<file path="src/rtl/mc_ctrl_ws_if.sv">
`default_nettype none
// ============================================================================
// mc_ctrl_ws_if : IR/flag inputs and datapath controls of the mc_ctrl_ws unit
// Rev 1.0
// ============================================================================
interface mc_ctrl_ws_if #(
  parameter int ALUOP_W = 4
);
  logic               i_zero;
  logic [5:0]         i_op;
  logic [5:0]         i_func;
  logic               i_mem_ready;
  logic               o_mem_req;
  logic               o_pc_wr;
  logic               o_ir_wr;
  logic               o_rf_wr;
  logic               o_dm_wr;
  logic [1:0]         o_ext_sel;
  logic [ALUOP_W-1:0] o_alu_op;
  logic [1:0]         o_npc_op;
  logic [1:0]         o_reg_sel;
  logic [1:0]         o_wd_sel;
  logic               o_b_sel;
  logic [3:0]         o_state;
  logic               o_bad_op;
  logic               o_mem_fault;

  // controller side
  modport master (
    input  i_zero, i_op, i_func, i_mem_ready,
    output o_mem_req, o_pc_wr, o_ir_wr, o_rf_wr, o_dm_wr, o_ext_sel, o_alu_op,
           o_npc_op, o_reg_sel, o_wd_sel, o_b_sel, o_state, o_bad_op, o_mem_fault
  );

  // datapath side
  modport slave (
    output i_zero, i_op, i_func, i_mem_ready,
    input  o_mem_req, o_pc_wr, o_ir_wr, o_rf_wr, o_dm_wr, o_ext_sel, o_alu_op,
           o_npc_op, o_reg_sel, o_wd_sel, o_b_sel, o_state, o_bad_op, o_mem_fault
  );
endinterface
`default_nettype wire

</file>
<file path="src/rtl/mc_ctrl_ws.sv">
`default_nettype none
// ============================================================================
// mc_ctrl_ws : multi-cycle MIPS control unit with memory wait-state timeout
// Optional jr support: define MC_CTRL_JR_EN.                      Rev 1.0
// ============================================================================
module mc_ctrl_ws #(
  parameter int ALUOP_W     = 4,
  parameter int TO_W        = 4,
  parameter int MEM_TIMEOUT = 15
) (
  input wire           clk,
  input wire           rst,
  mc_ctrl_ws_if.master bus
);
  typedef enum logic [3:0] {
    S_FETCH = 4'd0, S_DCD = 4'd1, S_MA = 4'd2, S_MR = 4'd3, S_MEMWB = 4'd4,
    S_MW = 4'd5, S_EXE = 4'd6, S_ALUWB = 4'd7, S_BR = 4'd8, S_JMP = 4'd9,
    S_FAULT = 4'd15
  } state_t;

  localparam logic [5:0] c_OP_R = 6'b000000, c_OP_J = 6'b000010, c_OP_JAL = 6'b000011,
                         c_OP_BEQ = 6'b000100, c_OP_BNE = 6'b000101, c_OP_ADDI = 6'b001000,
                         c_OP_ADDIU = 6'b001001, c_OP_SLTI = 6'b001010, c_OP_ANDI = 6'b001100,
                         c_OP_ORI = 6'b001101, c_OP_XORI = 6'b001110, c_OP_LUI = 6'b001111,
                         c_OP_LW = 6'b100011, c_OP_SW = 6'b101011;
  localparam logic [3:0] c_ALU_ADDU = 4'd0, c_ALU_SUBU = 4'd1, c_ALU_ADD = 4'd2, c_ALU_SUB = 4'd3,
                         c_ALU_AND = 4'd4, c_ALU_OR = 4'd5, c_ALU_XOR = 4'd6, c_ALU_NOR = 4'd7,
                         c_ALU_SLT = 4'd8, c_ALU_SLTU = 4'd9, c_ALU_LUI = 4'd10;
  localparam logic [TO_W-1:0] c_TO_LAST = TO_W'(MEM_TIMEOUT - 1);

  state_t          r_state, w_state_nxt;
  logic [TO_W-1:0] r_cnt;
  logic            r_bad_op, r_mem_fault;

  logic w_is_rtype, w_is_lw, w_is_sw, w_is_br, w_is_jmp, w_is_jal, w_is_jr, w_ext_sign;
  logic w_is_ialu, w_r_ok;
  logic [3:0] w_i_alu, w_r_alu;

  logic       w_mem_req, w_pc_wr, w_ir_wr, w_rf_wr, w_dm_wr, w_b_sel;
  logic [1:0] w_ext_sel, w_npc_op, w_reg_sel, w_wd_sel;
  logic [3:0] w_alu_op;
  logic       w_waiting, w_set_bad, w_set_fault;

  assign w_is_rtype = (bus.i_op == c_OP_R);
  assign w_is_lw    = (bus.i_op == c_OP_LW);
  assign w_is_sw    = (bus.i_op == c_OP_SW);
  assign w_is_br    = (bus.i_op == c_OP_BEQ) || (bus.i_op == c_OP_BNE);
  assign w_is_jal   = (bus.i_op == c_OP_JAL);
  assign w_is_jmp   = (bus.i_op == c_OP_J) || w_is_jal;
  assign w_ext_sign = w_is_lw || w_is_sw || w_is_br || (bus.i_op == c_OP_ADDI) ||
                      (bus.i_op == c_OP_ADDIU) || (bus.i_op == c_OP_SLTI);
`ifdef MC_CTRL_JR_EN
  localparam logic [5:0] c_FN_JR = 6'b001000;
  assign w_is_jr = w_is_rtype && (bus.i_func == c_FN_JR);
`else
  assign w_is_jr = 1'b0;
`endif

  always_comb begin
    w_is_ialu = 1'b1;
    w_i_alu   = c_ALU_ADDU;
    case (bus.i_op)
      c_OP_ADDI:  w_i_alu = c_ALU_ADD;
      c_OP_ADDIU: w_i_alu = c_ALU_ADDU;
      c_OP_ANDI:  w_i_alu = c_ALU_AND;
      c_OP_ORI:   w_i_alu = c_ALU_OR;
      c_OP_XORI:  w_i_alu = c_ALU_XOR;
      c_OP_SLTI:  w_i_alu = c_ALU_SLT;
      c_OP_LUI:   w_i_alu = c_ALU_LUI;
      default:    w_is_ialu = 1'b0;
    endcase
  end

  always_comb begin
    w_r_ok  = 1'b1;
    w_r_alu = c_ALU_ADDU;
    case (bus.i_func)
      6'b100000: w_r_alu = c_ALU_ADD;
      6'b100001: w_r_alu = c_ALU_ADDU;
      6'b100010: w_r_alu = c_ALU_SUB;
      6'b100011: w_r_alu = c_ALU_SUBU;
      6'b100100: w_r_alu = c_ALU_AND;
      6'b100101: w_r_alu = c_ALU_OR;
      6'b100110: w_r_alu = c_ALU_XOR;
      6'b100111: w_r_alu = c_ALU_NOR;
      6'b101010: w_r_alu = c_ALU_SLT;
      6'b101011: w_r_alu = c_ALU_SLTU;
      default:   w_r_ok  = 1'b0;
    endcase
  end

  always_comb begin
    w_state_nxt = r_state;
    w_mem_req = 1'b0; w_pc_wr = 1'b0; w_ir_wr = 1'b0; w_rf_wr = 1'b0; w_dm_wr = 1'b0;
    w_ext_sel = 2'd0; w_alu_op = c_ALU_ADDU; w_npc_op = 2'd0; w_reg_sel = 2'd0;
    w_wd_sel = 2'd0; w_b_sel = 1'b0;
    w_waiting = 1'b0; w_set_bad = 1'b0; w_set_fault = 1'b0;
    case (r_state)
      S_FETCH: begin
        w_mem_req = 1'b1;
        w_waiting = 1'b1;
        if (bus.i_mem_ready) begin
          w_pc_wr = 1'b1; w_ir_wr = 1'b1; w_state_nxt = S_DCD;
        end
      end
      S_DCD: begin
        if (w_ext_sign)                   w_ext_sel = 2'd1;
        else if (bus.i_op == c_OP_LUI)    w_ext_sel = 2'd2;
        if (w_is_jr)                      w_state_nxt = S_JMP;
        else if (w_is_rtype || w_is_ialu) w_state_nxt = S_EXE;
        else if (w_is_lw || w_is_sw)      w_state_nxt = S_MA;
        else if (w_is_br)                 w_state_nxt = S_BR;
        else if (w_is_jmp)                w_state_nxt = S_JMP;
        else begin
          w_set_bad = 1'b1; w_state_nxt = S_FETCH;
        end
      end
      S_EXE: begin
        w_b_sel  = w_is_ialu;
        w_alu_op = w_is_ialu ? w_i_alu : w_r_alu;
        if (w_is_rtype && !w_r_ok) begin
          w_set_bad = 1'b1; w_state_nxt = S_FETCH;
        end else begin
          w_state_nxt = S_ALUWB;
        end
      end
      S_ALUWB: begin
        w_rf_wr = 1'b1; w_reg_sel = w_is_ialu ? 2'd1 : 2'd0; w_state_nxt = S_FETCH;
      end
      S_MA: begin
        w_b_sel = 1'b1; w_state_nxt = w_is_lw ? S_MR : S_MW;
      end
      S_MR: begin
        w_mem_req = 1'b1; w_waiting = 1'b1;
        if (bus.i_mem_ready) w_state_nxt = S_MEMWB;
      end
      S_MEMWB: begin
        w_rf_wr = 1'b1; w_reg_sel = 2'd1; w_wd_sel = 2'd1; w_state_nxt = S_FETCH;
      end
      S_MW: begin
        w_mem_req = 1'b1; w_dm_wr = 1'b1; w_waiting = 1'b1;
        if (bus.i_mem_ready) w_state_nxt = S_FETCH;
      end
      S_BR: begin
        w_alu_op = c_ALU_SUBU; w_npc_op = 2'd1;
        w_pc_wr  = (bus.i_op == c_OP_BNE) ? ~bus.i_zero : bus.i_zero;
        w_state_nxt = S_FETCH;
      end
      S_JMP: begin
        w_pc_wr = 1'b1; w_npc_op = w_is_jr ? 2'd3 : 2'd2;
        if (w_is_jal) begin
          w_rf_wr = 1'b1; w_reg_sel = 2'd2; w_wd_sel = 2'd2;
        end
        w_state_nxt = S_FETCH;
      end
      S_FAULT: w_state_nxt = S_FAULT;
      default: w_state_nxt = S_FETCH;
    endcase
    // A ready arriving on the last permitted wait still completes the access.
    if (w_waiting && !bus.i_mem_ready && (r_cnt == c_TO_LAST)) begin
      w_set_fault = 1'b1; w_state_nxt = S_FAULT;
    end
  end

  always_ff @(posedge clk) begin
    if (!rst) begin
      r_state     <= S_FETCH;
      r_cnt       <= '0;
      r_bad_op    <= 1'b0;
      r_mem_fault <= 1'b0;
    end else begin
      r_state     <= w_state_nxt;
      r_cnt       <= (w_waiting && !bus.i_mem_ready) ? r_cnt + TO_W'(1) : '0;
      r_bad_op    <= r_bad_op | w_set_bad;
      r_mem_fault <= r_mem_fault | w_set_fault;
    end
  end

  assign bus.o_mem_req   = w_mem_req & rst;
  assign bus.o_pc_wr     = w_pc_wr & rst;
  assign bus.o_ir_wr     = w_ir_wr & rst;
  assign bus.o_rf_wr     = w_rf_wr & rst;
  assign bus.o_dm_wr     = w_dm_wr & rst;
  assign bus.o_ext_sel   = w_ext_sel;
  assign bus.o_alu_op    = ALUOP_W'(w_alu_op);
  assign bus.o_npc_op    = w_npc_op;
  assign bus.o_reg_sel   = w_reg_sel;
  assign bus.o_wd_sel    = w_wd_sel;
  assign bus.o_b_sel     = w_b_sel;
  assign bus.o_state     = r_state;
  assign bus.o_bad_op    = r_bad_op;
  assign bus.o_mem_fault = r_mem_fault;
endmodule
`default_nettype wire

</file>
<file path="src/flat_wrapper.sv">
// flat-port wrapper written by rule: the top's interface ports become plain ports
module mc_ctrl_ws_flat 
#(
  parameter int ALUOP_W     = 4,
  parameter int TO_W        = 4,
  parameter int MEM_TIMEOUT = 15
)
  (clk, rst, bus_i_zero, bus_i_op, bus_i_func, bus_i_mem_ready, bus_o_mem_req, bus_o_pc_wr, bus_o_ir_wr, bus_o_rf_wr, bus_o_dm_wr, bus_o_ext_sel, bus_o_alu_op, bus_o_npc_op, bus_o_reg_sel, bus_o_wd_sel, bus_o_b_sel, bus_o_state, bus_o_bad_op, bus_o_mem_fault);
  mc_ctrl_ws_if #(.ALUOP_W(ALUOP_W)) bus_i ();
  input wire clk;
  input wire rst;
  input wire logic [$bits(bus_i.i_zero)-1:0] bus_i_zero;
  input wire logic [$bits(bus_i.i_op)-1:0] bus_i_op;
  input wire logic [$bits(bus_i.i_func)-1:0] bus_i_func;
  input wire logic [$bits(bus_i.i_mem_ready)-1:0] bus_i_mem_ready;
  output wire logic [$bits(bus_i.o_mem_req)-1:0] bus_o_mem_req;
  output wire logic [$bits(bus_i.o_pc_wr)-1:0] bus_o_pc_wr;
  output wire logic [$bits(bus_i.o_ir_wr)-1:0] bus_o_ir_wr;
  output wire logic [$bits(bus_i.o_rf_wr)-1:0] bus_o_rf_wr;
  output wire logic [$bits(bus_i.o_dm_wr)-1:0] bus_o_dm_wr;
  output wire logic [$bits(bus_i.o_ext_sel)-1:0] bus_o_ext_sel;
  output wire logic [$bits(bus_i.o_alu_op)-1:0] bus_o_alu_op;
  output wire logic [$bits(bus_i.o_npc_op)-1:0] bus_o_npc_op;
  output wire logic [$bits(bus_i.o_reg_sel)-1:0] bus_o_reg_sel;
  output wire logic [$bits(bus_i.o_wd_sel)-1:0] bus_o_wd_sel;
  output wire logic [$bits(bus_i.o_b_sel)-1:0] bus_o_b_sel;
  output wire logic [$bits(bus_i.o_state)-1:0] bus_o_state;
  output wire logic [$bits(bus_i.o_bad_op)-1:0] bus_o_bad_op;
  output wire logic [$bits(bus_i.o_mem_fault)-1:0] bus_o_mem_fault;
  assign bus_i.i_zero = bus_i_zero;
  assign bus_i.i_op = bus_i_op;
  assign bus_i.i_func = bus_i_func;
  assign bus_i.i_mem_ready = bus_i_mem_ready;
  assign bus_o_mem_req = bus_i.o_mem_req;
  assign bus_o_pc_wr = bus_i.o_pc_wr;
  assign bus_o_ir_wr = bus_i.o_ir_wr;
  assign bus_o_rf_wr = bus_i.o_rf_wr;
  assign bus_o_dm_wr = bus_i.o_dm_wr;
  assign bus_o_ext_sel = bus_i.o_ext_sel;
  assign bus_o_alu_op = bus_i.o_alu_op;
  assign bus_o_npc_op = bus_i.o_npc_op;
  assign bus_o_reg_sel = bus_i.o_reg_sel;
  assign bus_o_wd_sel = bus_i.o_wd_sel;
  assign bus_o_b_sel = bus_i.o_b_sel;
  assign bus_o_state = bus_i.o_state;
  assign bus_o_bad_op = bus_i.o_bad_op;
  assign bus_o_mem_fault = bus_i.o_mem_fault;
  mc_ctrl_ws #(.ALUOP_W(ALUOP_W), .TO_W(TO_W), .MEM_TIMEOUT(MEM_TIMEOUT)) u_core (.clk(clk), .rst(rst), .bus(bus_i));
endmodule
</file>
<file path="config.mk">
export PLATFORM = asap7
export DESIGN_NAME = mc_ctrl_ws_flat
export DESIGN_NICKNAME = d
export VERILOG_FILES = /design/src/rtl/mc_ctrl_ws_if.sv /design/src/rtl/mc_ctrl_ws.sv /design/src/flat_wrapper.sv
export SDC_FILE = /design/constraint.sdc
export NUM_CORES = 1
export LEC_CHECK = 0
export BUFFER_PORTS_ARGS = -buffer_cell BUFx2_ASAP7_75t_R
export CAP_MARGIN = 20
export CORE_AREA = 0.8 0.8 6.3 6.5
export CORNER = BC
export CTS_CLUSTER_DIAMETER = 25
export DETAILED_ROUTE_END_ITERATION = 6
export DIE_AREA = 0 0 7.1 7.3
export PLACE_DENSITY_LB_ADDON = 0.1
export SYNTH_ARGS = -nofsm -noshare
export SYNTH_HDL_FRONTEND = slang
export SYNTH_SLANG_ARGS = --single-unit
</file>
<file path="constraint.sdc">
# times in ps, capacitances in fF
create_clock -name clk -period 250 [get_ports clk]
set_clock_uncertainty 10 [all_clocks]
set_input_delay 25 -clock clk [delete_from_list [all_inputs] [get_ports clk]]
set_output_delay 25 -clock clk [all_outputs]
set_load 0.5 [all_outputs]
</file>
==> impl_metrics.sql, run 1 <==
INSERT INTO impl_metrics (metric_group, metric, value, unit) VALUES
('run_status', 'status', 'finished clean', ''),
('synthesis', 'synth-async-reset-ratio', '0', ''),
('timing', 'fin_crit', '234.3', 'ps'),
('cts', 'cts_tree', 'done', ''),
('setup_path', 'setup.worst_path.start_class', 'flop', ''),
('setup_path', 'worst_path_largest_cell_delay', '58', 'ps'),
('drt', 'wl_m2', '132', 'µm'),
('synthesis', 'synthDistinctLibCells', '29', ''),
('synthesis', 'post_synth_instance_area', '15.82', 'µm²'),
('cts', 'cts_resized', '0', ''),
('run', 'cap_viol_max_count', '0', ''),
('cts', 'worstSkewPairLatency', '28', 'ps'),
('setup_path', 'crit_family', 'simple AND/OR/NAND/NOR gates', ''),
('cts', 'cts_buffers', '3', ''),
('global_routing', 'wire_length_of_the_first_global_routing_pass', '596', 'µm'),
('floorplanning', 'start_util', '0.5115', ''),
('place', 'dp_slack', '51.75', 'ps'),
('layout', 'stdcell_area', '19.30', 'µm²'),
('setup_path', 'cp_max_fo', '9', ''),
('layout', 'fillerInstances', '210', ''),
('drt', 'm4_length', '33', 'µm'),
('floorplanning', 'standard_cell_row_count', '21', ''),
('global_routing', 'via_count_of_the_first_global_routing_pass', '1401', ''),
('floorplanning', 'design.die.area', '51.83', 'µm²'),
('timing', 'layout_worst_path_cycle_share', '0.9372', ''),
('setup_path', 'ff2ff_path_depth', '5', ''),
('floorplanning', 'core_region_area', '30.92', 'µm²'),
('setup_path', 'cp_cell_sequence', 'INVx2 > AND2x2 > AND2x2 > AND3x1 > OA21x2 > BUFx2', ''),
('setup_path', 'timing.critical_path.mode_cell', 'AND2x2_ASAP7_75t_R', ''),
('synthesis', 'number_of_warning_messages_in_the_yosys_log', '1', ''),
('drt', 'drc', '0', ''),
('cts', 'numClockSinks', '10', ''),
('global_routing', 'grtUsageTotal', '0.08856', ''),
('synthesis', 'synth-seq-cells', '10', ''),
('layout', 'drive_gt1_frac', '0.4716', ''),
('synthesis', 'postSynthAreaPerCell', '0.1106', 'µm²'),
('timing', 'max-slew-margin-rel', '0.8006', ''),
('cts', 'clk_transition_reported_paths', '13', 'ps'),
('layout', 'antenna_cells_inserted', '0', ''),
('cts', 'postCtsHoldBufs', '0', ''),
('power_and_ir_drop', 'comb_power_frac', '0.606', ''),
('setup_path', 'worstSetupPathDepth', '6', ''),
('layout', 'regArea', '2.916', 'µm²'),
('setup_path', 'worstSetupPathType', 'reg -> out', ''),
('drt', 'drt_iter0_drc', '33', ''),
('layout', 'mostFrequentLayoutCells', 'BUFx2_ASAP7_75t_R, INVx1_ASAP7_75t_R, AND2x2_ASAP7_75t_R, AND3x1_ASAP7_75t_R, AO21x1_ASAP7_75t_R', ''),
('timing', 'finalSetupViolations', '0', ''),
('cts', 'cts.htree.levels', '1', ''),
('layout', 'commonest_non_fill_non_tap_cell_in_the_layout', 'BUFx2_ASAP7_75t_R', ''),
('floorplanning', 'io_pins', '40', ''),
('global_routing', 'global_route.overflow_total', '0', ''),
('synthesis', 'ys_seq_area_frac', '0.1843', ''),
('floorplanning', 'chipHeight', '7.300', 'µm'),
('timing', 'timing_hold_violations_final', '0', ''),
('drt', 'detail-route-antenna-nets', '0', ''),
('power_and_ir_drop', 'sequential_power_share', '0.304', ''),
('setup_path', 'setup.worst_path.end_class', 'primary output', ''),
('synthesis', 'postSynth.topFlopCell', 'DFFHQNx1_ASAP7_75t_R', ''),
('timing', 'slew_viol_final', '0', ''),
('drt', 'routed_wirelength', '353', 'µm'),
('place', 'port_buffers', '39', ''),
('floorplanning', 'floorplan.die.width', '7.100', 'µm'),
('layout', 'areaGrowthSynthToFinish', '22.03', '%'),
('power_and_ir_drop', 'switching_share', '0.4158', ''),
('cts', 'clk_path_buf_depth', '2', ''),
('power_and_ir_drop', 'cellPowerDensity', '20380', 'nW/µm²'),
('power_and_ir_drop', 'fin_total_pwr', '393.4', 'µW'),
('timing', 'fmax', '4268', 'MHz'),
('drt', 'drt_pre_antenna_iters', '4', ''),
('drt', 'routed-wl-m3', '176', 'µm'),
('layout', 'fin_nets', '194', '');
==> state kept, by name, summed over array words and instances (netlist names) <==
register and cells:
u_core.bus.o_state 4, u_core.r_cnt 4, u_core.bus.o_bad_op 1, u_core.bus.o_mem_fault 1
==> final timing paths <==
path | endpoint | slack [ps] | startpoint
hold reg to reg | u_core.bus.o_mem_fault | 36 | u_core.bus.o_mem_fault
hold / removal | u_core.bus.o_bad_op | 6 | rst
setup / recovery | bus_o_rf_wr | 16 | u_core.bus.o_state[0]
setup reg to reg | u_core.bus.o_state[0] | 51 | u_core.bus.o_state[2]
==> power by group through the flow <==
stage | Clock [mW] | Combinational (mW) | Sequential (mW)
2_1_floorplan | 0 | 0.221 | 0.0953
3_3_place_gp | 0 | 0.237 | 0.120
3_5_place_dp | 0 | 0.238 | 0.121
4_1_cts | 0.0357 | 0.239 | 0.119
5_1_grt | 0.0387 | 0.251 | 0.121
6_report | 0.0355 | 0.238 | 0.119
==> kinds of logic after synthesis <==
logic type,share of synthesized area
flip-flops,0.1843
XOR/XNOR,0.06083
buffers and inverters,0.1032
AND/OR/NAND/NOR,0.3797
AO/OA/AOI/OAI,0.2719
==> through the flow <==
step	hold WS, ps	util	instances
CTS	5.500	0.6242	218
global route	4.170	0.6242	218
finish	5.983	0.6242	218
global placement	36.62	0.6172	215
floorplan	15.23	-	143
detailed placement	36.55	0.6172	215
==> cell type report <==
type / instances / area share
well taps: 42 / 0.06344
inverters: 18 / 0.04305
clock buffers: 3 / 0.01133
multi-input cells: 106 / 0.5838
repair buffers: 39 / 0.1473
flip-flops and latches: 10 / 0.1511
==> synth_stat cells (4+ instances only) <==
cell	count	area, µm²
INVx1_ASAP7_75t_R	15	0.6561
AND4x1_ASAP7_75t_R	8	0.8165
AO21x1_ASAP7_75t_R	12	1.050
OA21x2_ASAP7_75t_R	9	0.9185
AO32x1_ASAP7_75t_R	4	0.4666
BUFx3_ASAP7_75t_R	5	0.4374
DFFHQNx1_ASAP7_75t_R	10	2.916
AND3x1_ASAP7_75t_R	13	1.137
OR4x1_ASAP7_75t_R	5	0.5103
AND2x2_ASAP7_75t_R	15	1.312
NOR2x1_ASAP7_75t_R	4	0.3499
XOR2x2_ASAP7_75t_R	4	0.6415
==> routing by layer <==
metal	global-route usage	share of wire	vias up
M7	0	0	-
M4	0.03107	0.093	17
M5	0.03190	0.031	0
M2	0.1828	0.37	722
M6	0	0	0
M1	-	-	582
M3	0.1850	0.50	69
Power figures use the tool's default switching activity.
==> run 2, diff against run 1 <==
--- a/config.mk
+++ b/config.mk
@@ -7,11 +7,11 @@
 export LEC_CHECK = 0
 export BUFFER_PORTS_ARGS = -buffer_cell BUFx2_ASAP7_75t_R
 export CAP_MARGIN = 20
-export CORE_AREA = 0.8 0.8 6.3 6.5
+export CORE_AREA = 0.8 0.8 5.8 7
 export CORNER = BC
 export CTS_CLUSTER_DIAMETER = 25
 export DETAILED_ROUTE_END_ITERATION = 6
-export DIE_AREA = 0 0 7.1 7.3
+export DIE_AREA = 0 0 6.6 7.8
 export PLACE_DENSITY_LB_ADDON = 0.1
 export SYNTH_ARGS = -nofsm -noshare
 export SYNTH_HDL_FRONTEND = slang
==> impl_metrics.sql, run 2 (synthesis gave the netlist of run 1 again) <==
INSERT INTO impl_metrics (metric_group, metric, value, unit) VALUES
('run_status', 'status', 'finished clean', ''),
('drt', 'wl_m2', '113', 'µm'),
('floorplanning', 'io_pins', '40', ''),
('setup_path', 'worst_path_largest_cell_delay', '58', 'ps'),
('timing', 'finalHoldWorstSlack', '4.986', 'ps'),
('setup_path', 'critical_path_required', '215', 'ps'),
('power_and_ir_drop', 'cellLeakagePower', '12.23', 'nW'),
('cts', 'cts_resized', '0', ''),
('layout', 'post-route-util', '0.6561', ''),
('power_and_ir_drop', 'cellPowerDensity', '20420', 'nW/µm²'),
('worst_hold_path', 'timing.hold.worst.start', 'rst', ''),
('cts', 'post_cts.repair.setup_buffers', '0', ''),
('timing', 'setup-tns-final', '0', 'ps'),
('setup_path', 'setup.worst_path.start_class', 'flop', ''),
('cts', 'numClockSinks', '10', ''),
('setup_path', 'critical_path.slowest_cell', 'DFFHQNx1_ASAP7_75t_R', ''),
('floorplanning', 'design.die.area', '51.48', 'µm²'),
('setup_path', 'cp_cell_sequence', 'INVx2 > AND2x2 > AND2x2 > AND3x1 > OA21x2 > BUFx2', ''),
('setup_path', 'cp.arrival', '197', 'ps'),
('drt', 'drt_pre_antenna_iters', '2', ''),
('drt', 'detailroute.via_count', '1498', ''),
('setup_path', 'ff2ff_path_depth', '5', ''),
('timing', 'slew_viol_final', '0', ''),
('drt', 'vias_per_cell', '6.809', ''),
('timing', 'finalSetupViolations', '0', ''),
('place', 'post-place-cells', '217', ''),
('floorplanning', 'core_region_area', '29.51', 'µm²'),
('layout', 'commonest_non_fill_non_tap_cell_in_the_layout', 'BUFx2_ASAP7_75t_R', ''),
('cts', 'cts.htree.levels', '1', ''),
('layout', 'final_non_filler_cell_total', '220', ''),
('floorplanning', 'start_util', '0.5361', ''),
('cts', 'cts_buffers', '3', ''),
('layout', 'antenna_cells_inserted', '0', ''),
('place', 'gp_routability_congestion', '0.5127', ''),
('timing', 'rsz0062_at_grt', 'false', ''),
('drt', 'routed_wirelength', '351', 'µm'),
('timing', 'max-slew-margin-rel', '0.7992', ''),
('timing', 'layout_worst_path_cycle_share', '0.9290', ''),
('drt', 'drc', '0', ''),
('drt', 'highest_layer', 'M5', ''),
('layout', 'mostFrequentLayoutCells', 'BUFx2_ASAP7_75t_R, INVx1_ASAP7_75t_R, AND2x2_ASAP7_75t_R, AND3x1_ASAP7_75t_R, AO21x1_ASAP7_75t_R', ''),
('setup_path', 'r2r-end', 'u_core.bus.o_state[1]', ''),
('drt', 'routed-wl-m3', '195', 'µm'),
('cts', 'worstSkewPairLatency', '29', 'ps'),
('setup_path', 'timing.critical_path.mode_cell', 'AND2x2_ASAP7_75t_R', ''),
('layout', 'fin_nets', '194', ''),
('setup_path', 'worstSetupPathType', 'reg -> out', ''),
('place', 'place_hpwl', '293.3', 'µm'),
('floorplanning', 'chipHeight', '7.800', 'µm'),
('worst_hold_path', 'min_delay_path_depth', '2', ''),
('drt', 'm4_length', '21', 'µm'),
('layout', 'areaGrowthSynthToFinish', '22.40', '%'),
('cts', 'ctsRootBufferMaster', 'BUFx2_ASAP7_75t_R', ''),
('worst_hold_path', 'hold_path.class', 'in -> reg', ''),
('layout', 'drive_gt1_frac', '0.4716', ''),
('drt', 'avgRoutedWirePerCell', '1.595', 'µm'),
('timing', 'fmax', '4306', 'MHz'),
('power_and_ir_drop', 'peakVddDrop', '9.462', 'mV'),
('run', 'cap_viol_max_count', '0', ''),
('setup_path', 'reg2reg_from', 'u_core.bus.o_state[2]', ''),
('cts', 'clk_path_buf_depth', '2', ''),
('setup_path', 'crit_family', 'simple AND/OR/NAND/NOR gates', ''),
('worst_hold_path', 'worst_hold_path.endpoint', 'u_core.bus.o_bad_op', ''),
('drt', 'drt_iter0_drc', '12', ''),
('setup_path', 'cp_max_fo', '9', ''),
('global_routing', 'wire_length_of_the_first_global_routing_pass', '573', 'µm'),
('setup_path', 'ff2ff_setup_slack', '47', 'ps'),
('timing', 'fin_crit', '232.3', 'ps'),
('cts', 'cts_tree', 'done', ''),
('timing', 'timing_hold_violations_final', '0', ''),
('cts', 'postCtsHoldBufs', '0', ''),
('setup_path', 'cp_num_buf_inv', '2', ''),
('global_routing', 'largest_net_degree_at_the_start_of_global_routing', '13', ''),
('global_routing', 'via_count_of_the_first_global_routing_pass', '1438', ''),
('timing', 'max_slew.worst_pin.slew', '64.25', 'ps'),
('setup_path', 'setup.worst_path.end_class', 'primary output', ''),
('floorplanning', 'floorplan.die.width', '6.600', 'µm'),
('place', 'port_buffers', '39', ''),
('drt', 'detail-route-antenna-nets', '0', ''),
('global_routing', 'grtUsageTotal', '0.08736', ''),
('floorplanning', 'standard_cell_row_count', '22', ''),
('global_routing', 'global_route.overflow_total', '0', ''),
('cts', 'clk_transition_reported_paths', '13', 'ps');
-- run 2: report_power, final --
| group | switching [mW] | internal, mW |
|---|---|---|
| combinational | 0.113 | 0.127 |
| clock | 0.0194 | 0.0162 |
| sequential | 0.0335 | 0.0863 |
| total | 0.166 | 0.230 |
-- run 2: worst register-to-register path, stage by stage (launching register included) --
cell	delay (ps)
DFFHQNx1_ASAP7_75t_R	62
XOR2x2_ASAP7_75t_R	37
AO21x1_ASAP7_75t_R	19
NAND3x1_ASAP7_75t_R	13
OA211x2_ASAP7_75t_R	35
AOI221x1_ASAP7_75t_R	14
-- run 2: metrics by stage --
step           power [mW]  cell area (µm²)  worst slack, ps
6_report           0.3954            19.36            17.74
5_1_grt            0.4112            19.36            12.60
4_1_cts            0.3947            19.36            19.89
3_5_place_dp       0.3598            19.14            53.16
3_3_place_gp       0.3576            19.14            54.25
2_1_floorplan      0.3167            15.82            72.20
-- run 2: metal layers --
layer  global-route usage  up-vias
M3                 0.2060      107
M5                0.03980        0
M1                      -      582
M2                 0.1610      780
M4                0.01085       29
M7                      0        -
M6                      0        0
-- run 2: worst max path at each step --
stage / start / end / slack (ps) / cells after the start
6_report: u_core.bus.o_state[0] / bus_o_rf_wr / 18 / 6
5_1_grt: u_core.bus.o_state[0] / bus_o_rf_wr / 13 / 6
4_1_cts: u_core.bus.o_state[0] / bus_o_rf_wr / 20 / 6
3_5_place_dp: u_core.bus.o_state[0] / bus_o_rf_wr / 53 / 6
3_3_place_gp: u_core.bus.o_state[0] / bus_o_rf_wr / 54 / 6
2_1_floorplan: u_core.bus.o_state[2] / u_core.r_cnt[2] / 72 / 6
-- run 2: cell type report --
type / count / area [µm²]
fillers: 191 / 10.15
well taps: 44 / 1.283
flip-flops and latches: 10 / 2.916
clock buffers: 3 / 0.2187
inverters: 18 / 0.8311
repair buffers: 39 / 2.843
multi-input cells: 106 / 11.27
==> run 3, diff against run 2 <==
--- a/config.mk
+++ b/config.mk
@@ -6,12 +6,12 @@
 export NUM_CORES = 1
 export LEC_CHECK = 0
 export BUFFER_PORTS_ARGS = -buffer_cell BUFx2_ASAP7_75t_R
-export CAP_MARGIN = 20
-export CORE_AREA = 0.8 0.8 5.8 7
+export CORE_AREA = 0.8 0.8 5.8 6.9
 export CORNER = BC
+export CTS_BUF_LIST = BUFx8_ASAP7_75t_R
 export CTS_CLUSTER_DIAMETER = 25
 export DETAILED_ROUTE_END_ITERATION = 6
-export DIE_AREA = 0 0 6.6 7.8
+export DIE_AREA = 0 0 6.6 7.7
 export PLACE_DENSITY_LB_ADDON = 0.1
 export SYNTH_ARGS = -nofsm -noshare
 export SYNTH_HDL_FRONTEND = slang
==> impl_metrics.sql, run 3 (synthesis gave the netlist of run 1 again) <==
INSERT INTO impl_metrics (metric_group, metric, value, unit) VALUES
('layout', 'areaGrowthSynthToFinish', '25.44', '%'),
('layout', 'antenna_cells_inserted', '0', ''),
('timing', 'slew_viol_final', '0', ''),
('drt', 'drt_pre_antenna_iters', '2', ''),
('power_and_ir_drop', 'cellLeakagePower', '12.71', 'nW'),
('place', 'port_buffers', '39', ''),
('drt', 'm4_length', '28', 'µm'),
('floorplanning', 'floorplan.die.width', '6.600', 'µm'),
('layout', 'commonest_non_fill_non_tap_cell_in_the_layout', 'BUFx2_ASAP7_75t_R', ''),
('drt', 'routed_wirelength', '343', 'µm'),
('setup_path', 'timing.critical_path.mode_cell', 'AND2x2_ASAP7_75t_R', ''),
('layout', 'drive_gt1_frac', '0.4746', ''),
('cts', 'postCtsHoldBufs', '0', ''),
('timing', 'layout_worst_path_cycle_share', '0.9428', ''),
('layout', 'post-route-util', '0.6724', ''),
('cts', 'cts_tree', 'done', ''),
('layout', 'regArea', '2.916', 'µm²'),
('cts', 'cts.htree.levels', '1', ''),
('global_routing', 'global_route.overflow_total', '0', ''),
('layout', 'fillerInstances', '187', ''),
('floorplanning', 'core_region_area', '29.51', 'µm²'),
('timing', 'setup-tns-final', '0', 'ps'),
('drt', 'detailroute.via_count', '1459', ''),
('setup_path', 'cp_max_fo', '9', ''),
('drt', 'wl_m2', '110', 'µm'),
('drt', 'drt_iter0_drc', '37', ''),
('layout', 'mostFrequentLayoutCells', 'BUFx2_ASAP7_75t_R, INVx1_ASAP7_75t_R, AND2x2_ASAP7_75t_R, AND3x1_ASAP7_75t_R, AO21x1_ASAP7_75t_R', ''),
('setup_path', 'setup.worst_path.start_class', 'flop', ''),
('global_routing', 'largest_net_degree_at_the_start_of_global_routing', '13', ''),
('power_and_ir_drop', 'comb_power_frac', '0.526', ''),
('setup_path', 'worstSetupPathType', 'reg -> out', ''),
('setup_path', 'ff2ff_setup_slack', '52', 'ps'),
('power_and_ir_drop', 'cellPowerDensity', '22860', 'nW/µm²'),
('floorplanning', 'design.die.area', '50.82', 'µm²'),
('cts', 'ctsRootBufferMaster', 'BUFx8_ASAP7_75t_R', ''),
('setup_path', 'ff2ff_path_depth', '5', ''),
('cts', 'numClockSinks', '10', ''),
('timing', 'rsz0062_at_grt', 'false', ''),
('setup_path', 'worst_path_largest_cell_delay', '57', 'ps'),
('worst_hold_path', 'worst_hold_path.endpoint', 'u_core.bus.o_bad_op', ''),
('worst_hold_path', 'hold_path.class', 'in -> reg', ''),
('cts', 'post_cts.repair.setup_buffers', '0', ''),
('setup_path', 'cp.arrival', '201', 'ps'),
('setup_path', 'setup.worst_path.end_class', 'primary output', ''),
('run', 'cap_viol_max_count', '0', ''),
('floorplanning', 'start_util', '0.5361', ''),
('run_status', 'status', 'finished clean', ''),
('worst_hold_path', 'min_delay_path_depth', '2', ''),
('place', 'gp_routability_congestion', '0.5215', ''),
('global_routing', 'via_count_of_the_first_global_routing_pass', '1458', ''),
('power_and_ir_drop', 'sequential_power_share', '0.264', ''),
('cts', 'clk_path_buf_depth', '2', ''),
('timing', 'fmax', '4243', 'MHz'),
('setup_path', 'cp_cell_sequence', 'INVx2 > AND2x2 > AND2x2 > AND3x1 > OA21x2 > BUFx2', ''),
('power_and_ir_drop', 'internal_power', '286.1', 'µW'),
('setup_path', 'reg2reg_from', 'u_core.bus.o_state[2]', ''),
('timing', 'max-slew-margin-rel', '0.8041', ''),
('power_and_ir_drop', 'share_clk_of_total_power', '0.209', ''),
('power_and_ir_drop', 'switching_share', '0.3693', ''),
('floorplanning', 'chipHeight', '7.700', 'µm'),
('layout', 'multiInputGateArea', '11.27', 'µm²'),
('drt', 'routed-wl-m3', '183', 'µm'),
('floorplanning', 'standard_cell_row_count', '22', ''),
('setup_path', 'critical_path.slowest_cell', 'DFFHQNx1_ASAP7_75t_R', ''),
('drt', 'detail-route-antenna-nets', '0', ''),
('global_routing', 'wire_length_of_the_first_global_routing_pass', '584', 'µm'),
('cts', 'clk_transition_reported_paths', '9', 'ps'),
('timing', 'timing_hold_violations_final', '0', ''),
('floorplanning', 'io_pins', '40', ''),
('power_and_ir_drop', 'netSwitchingPower', '167.5', 'µW'),
('setup_path', 'r2r-end', 'u_core.bus.o_state[1]', ''),
('power_and_ir_drop', 'peakVddDrop', '11.47', 'mV'),
('cts', 'cts_buffers', '3', ''),
('drt', 'avgRoutedWirePerCell', '1.552', 'µm'),
('global_routing', 'grtUsageTotal', '0.08846', ''),
('worst_hold_path', 'timing.hold.worst.start', 'rst', ''),
('cts', 'worstSkewPairLatency', '32', 'ps'),
('drt', 'drc', '0', ''),
('timing', 'fin_crit', '235.7', 'ps'),
('cts', 'cts_resized', '0', ''),
('timing', 'finalSetupViolations', '0', ''),
('layout', 'fin_nets', '194', ''),
('place', 'place_hpwl', '291.2', 'µm'),
('setup_path', 'critical_path_required', '215', 'ps'),
('drt', 'vias_per_cell', '6.602', ''),
('timing', 'max_slew.worst_pin.slew', '62.69', 'ps');
-- run 3: routing by layer --
metal	share of wire	GRT usage	vias up
M1	-	-	583
M2	0.32	0.1699	742
M3	0.53	0.2003	106
M4	0.082	0.01541	28
M5	0.058	0.03810	0
M6	0	0	0
M7	0	0	-
-- run 3: area by class of cell --
class | count | area share
multi-input cells | 106 | 0.5680
flip-flops and latches | 10 | 0.1470
repair buffers | 39 | 0.1433
well taps | 44 | 0.06466
inverters | 18 | 0.04188
clock buffers | 4 | 0.03527
-- run 3: critical path: cells and delay by family, from the launching register on --
family                 cells  cell delay (ps)
buffers and inverters      2               30
flip-flops                 1               57
AO/OA/AOI/OAI              1               18
AND/OR/NAND/NOR            3               62
-- run 3: per-stage QoR --
stage / hold slack [ps] / power, mW / setup WS [ps] / instance area [µm²] / instances
after floorplan: 15.23 / 0.3167 / 72.20 / 15.82 / 143
after global placement: 36.83 / 0.3574 / 53.79 / 19.14 / 217
after detailed placement: 37.21 / 0.3590 / 50.46 / 19.14 / 217
after CTS: 3.011 / 0.4542 / 15.47 / 19.84 / 221
after global routing: 2.724 / 0.4711 / 7.318 / 19.84 / 221
final: 3.153 / 0.4537 / 14.30 / 19.84 / 221
-- run 3: worst max path at each step --
stage	startpoint	endpoint	slack [ps]	cells past startpoint
floorplan	u_core.bus.o_state[2]	u_core.r_cnt[2]	72	6
global placement	u_core.bus.o_state[0]	bus_o_rf_wr	54	6
detailed placement	u_core.bus.o_state[0]	bus_o_rf_wr	50	6
CTS	u_core.bus.o_state[0]	bus_o_rf_wr	15	6
global route	u_core.bus.o_state[0]	bus_o_rf_wr	7	6
finish	u_core.bus.o_state[0]	bus_o_rf_wr	14	6
-- run 3: power groups by stage --
| stage | Clock [mW] | Sequential [mW] | Combinational, mW |
|---|---|---|---|
| 4_1_cts | 0.0958 | 0.120 | 0.239 |
| 2_1_floorplan | 0 | 0.0953 | 0.221 |
| 3_5_place_dp | 0 | 0.121 | 0.238 |
| 6_report | 0.0950 | 0.120 | 0.239 |
| 3_3_place_gp | 0 | 0.120 | 0.237 |
| 5_1_grt | 0.0989 | 0.122 | 0.250 |
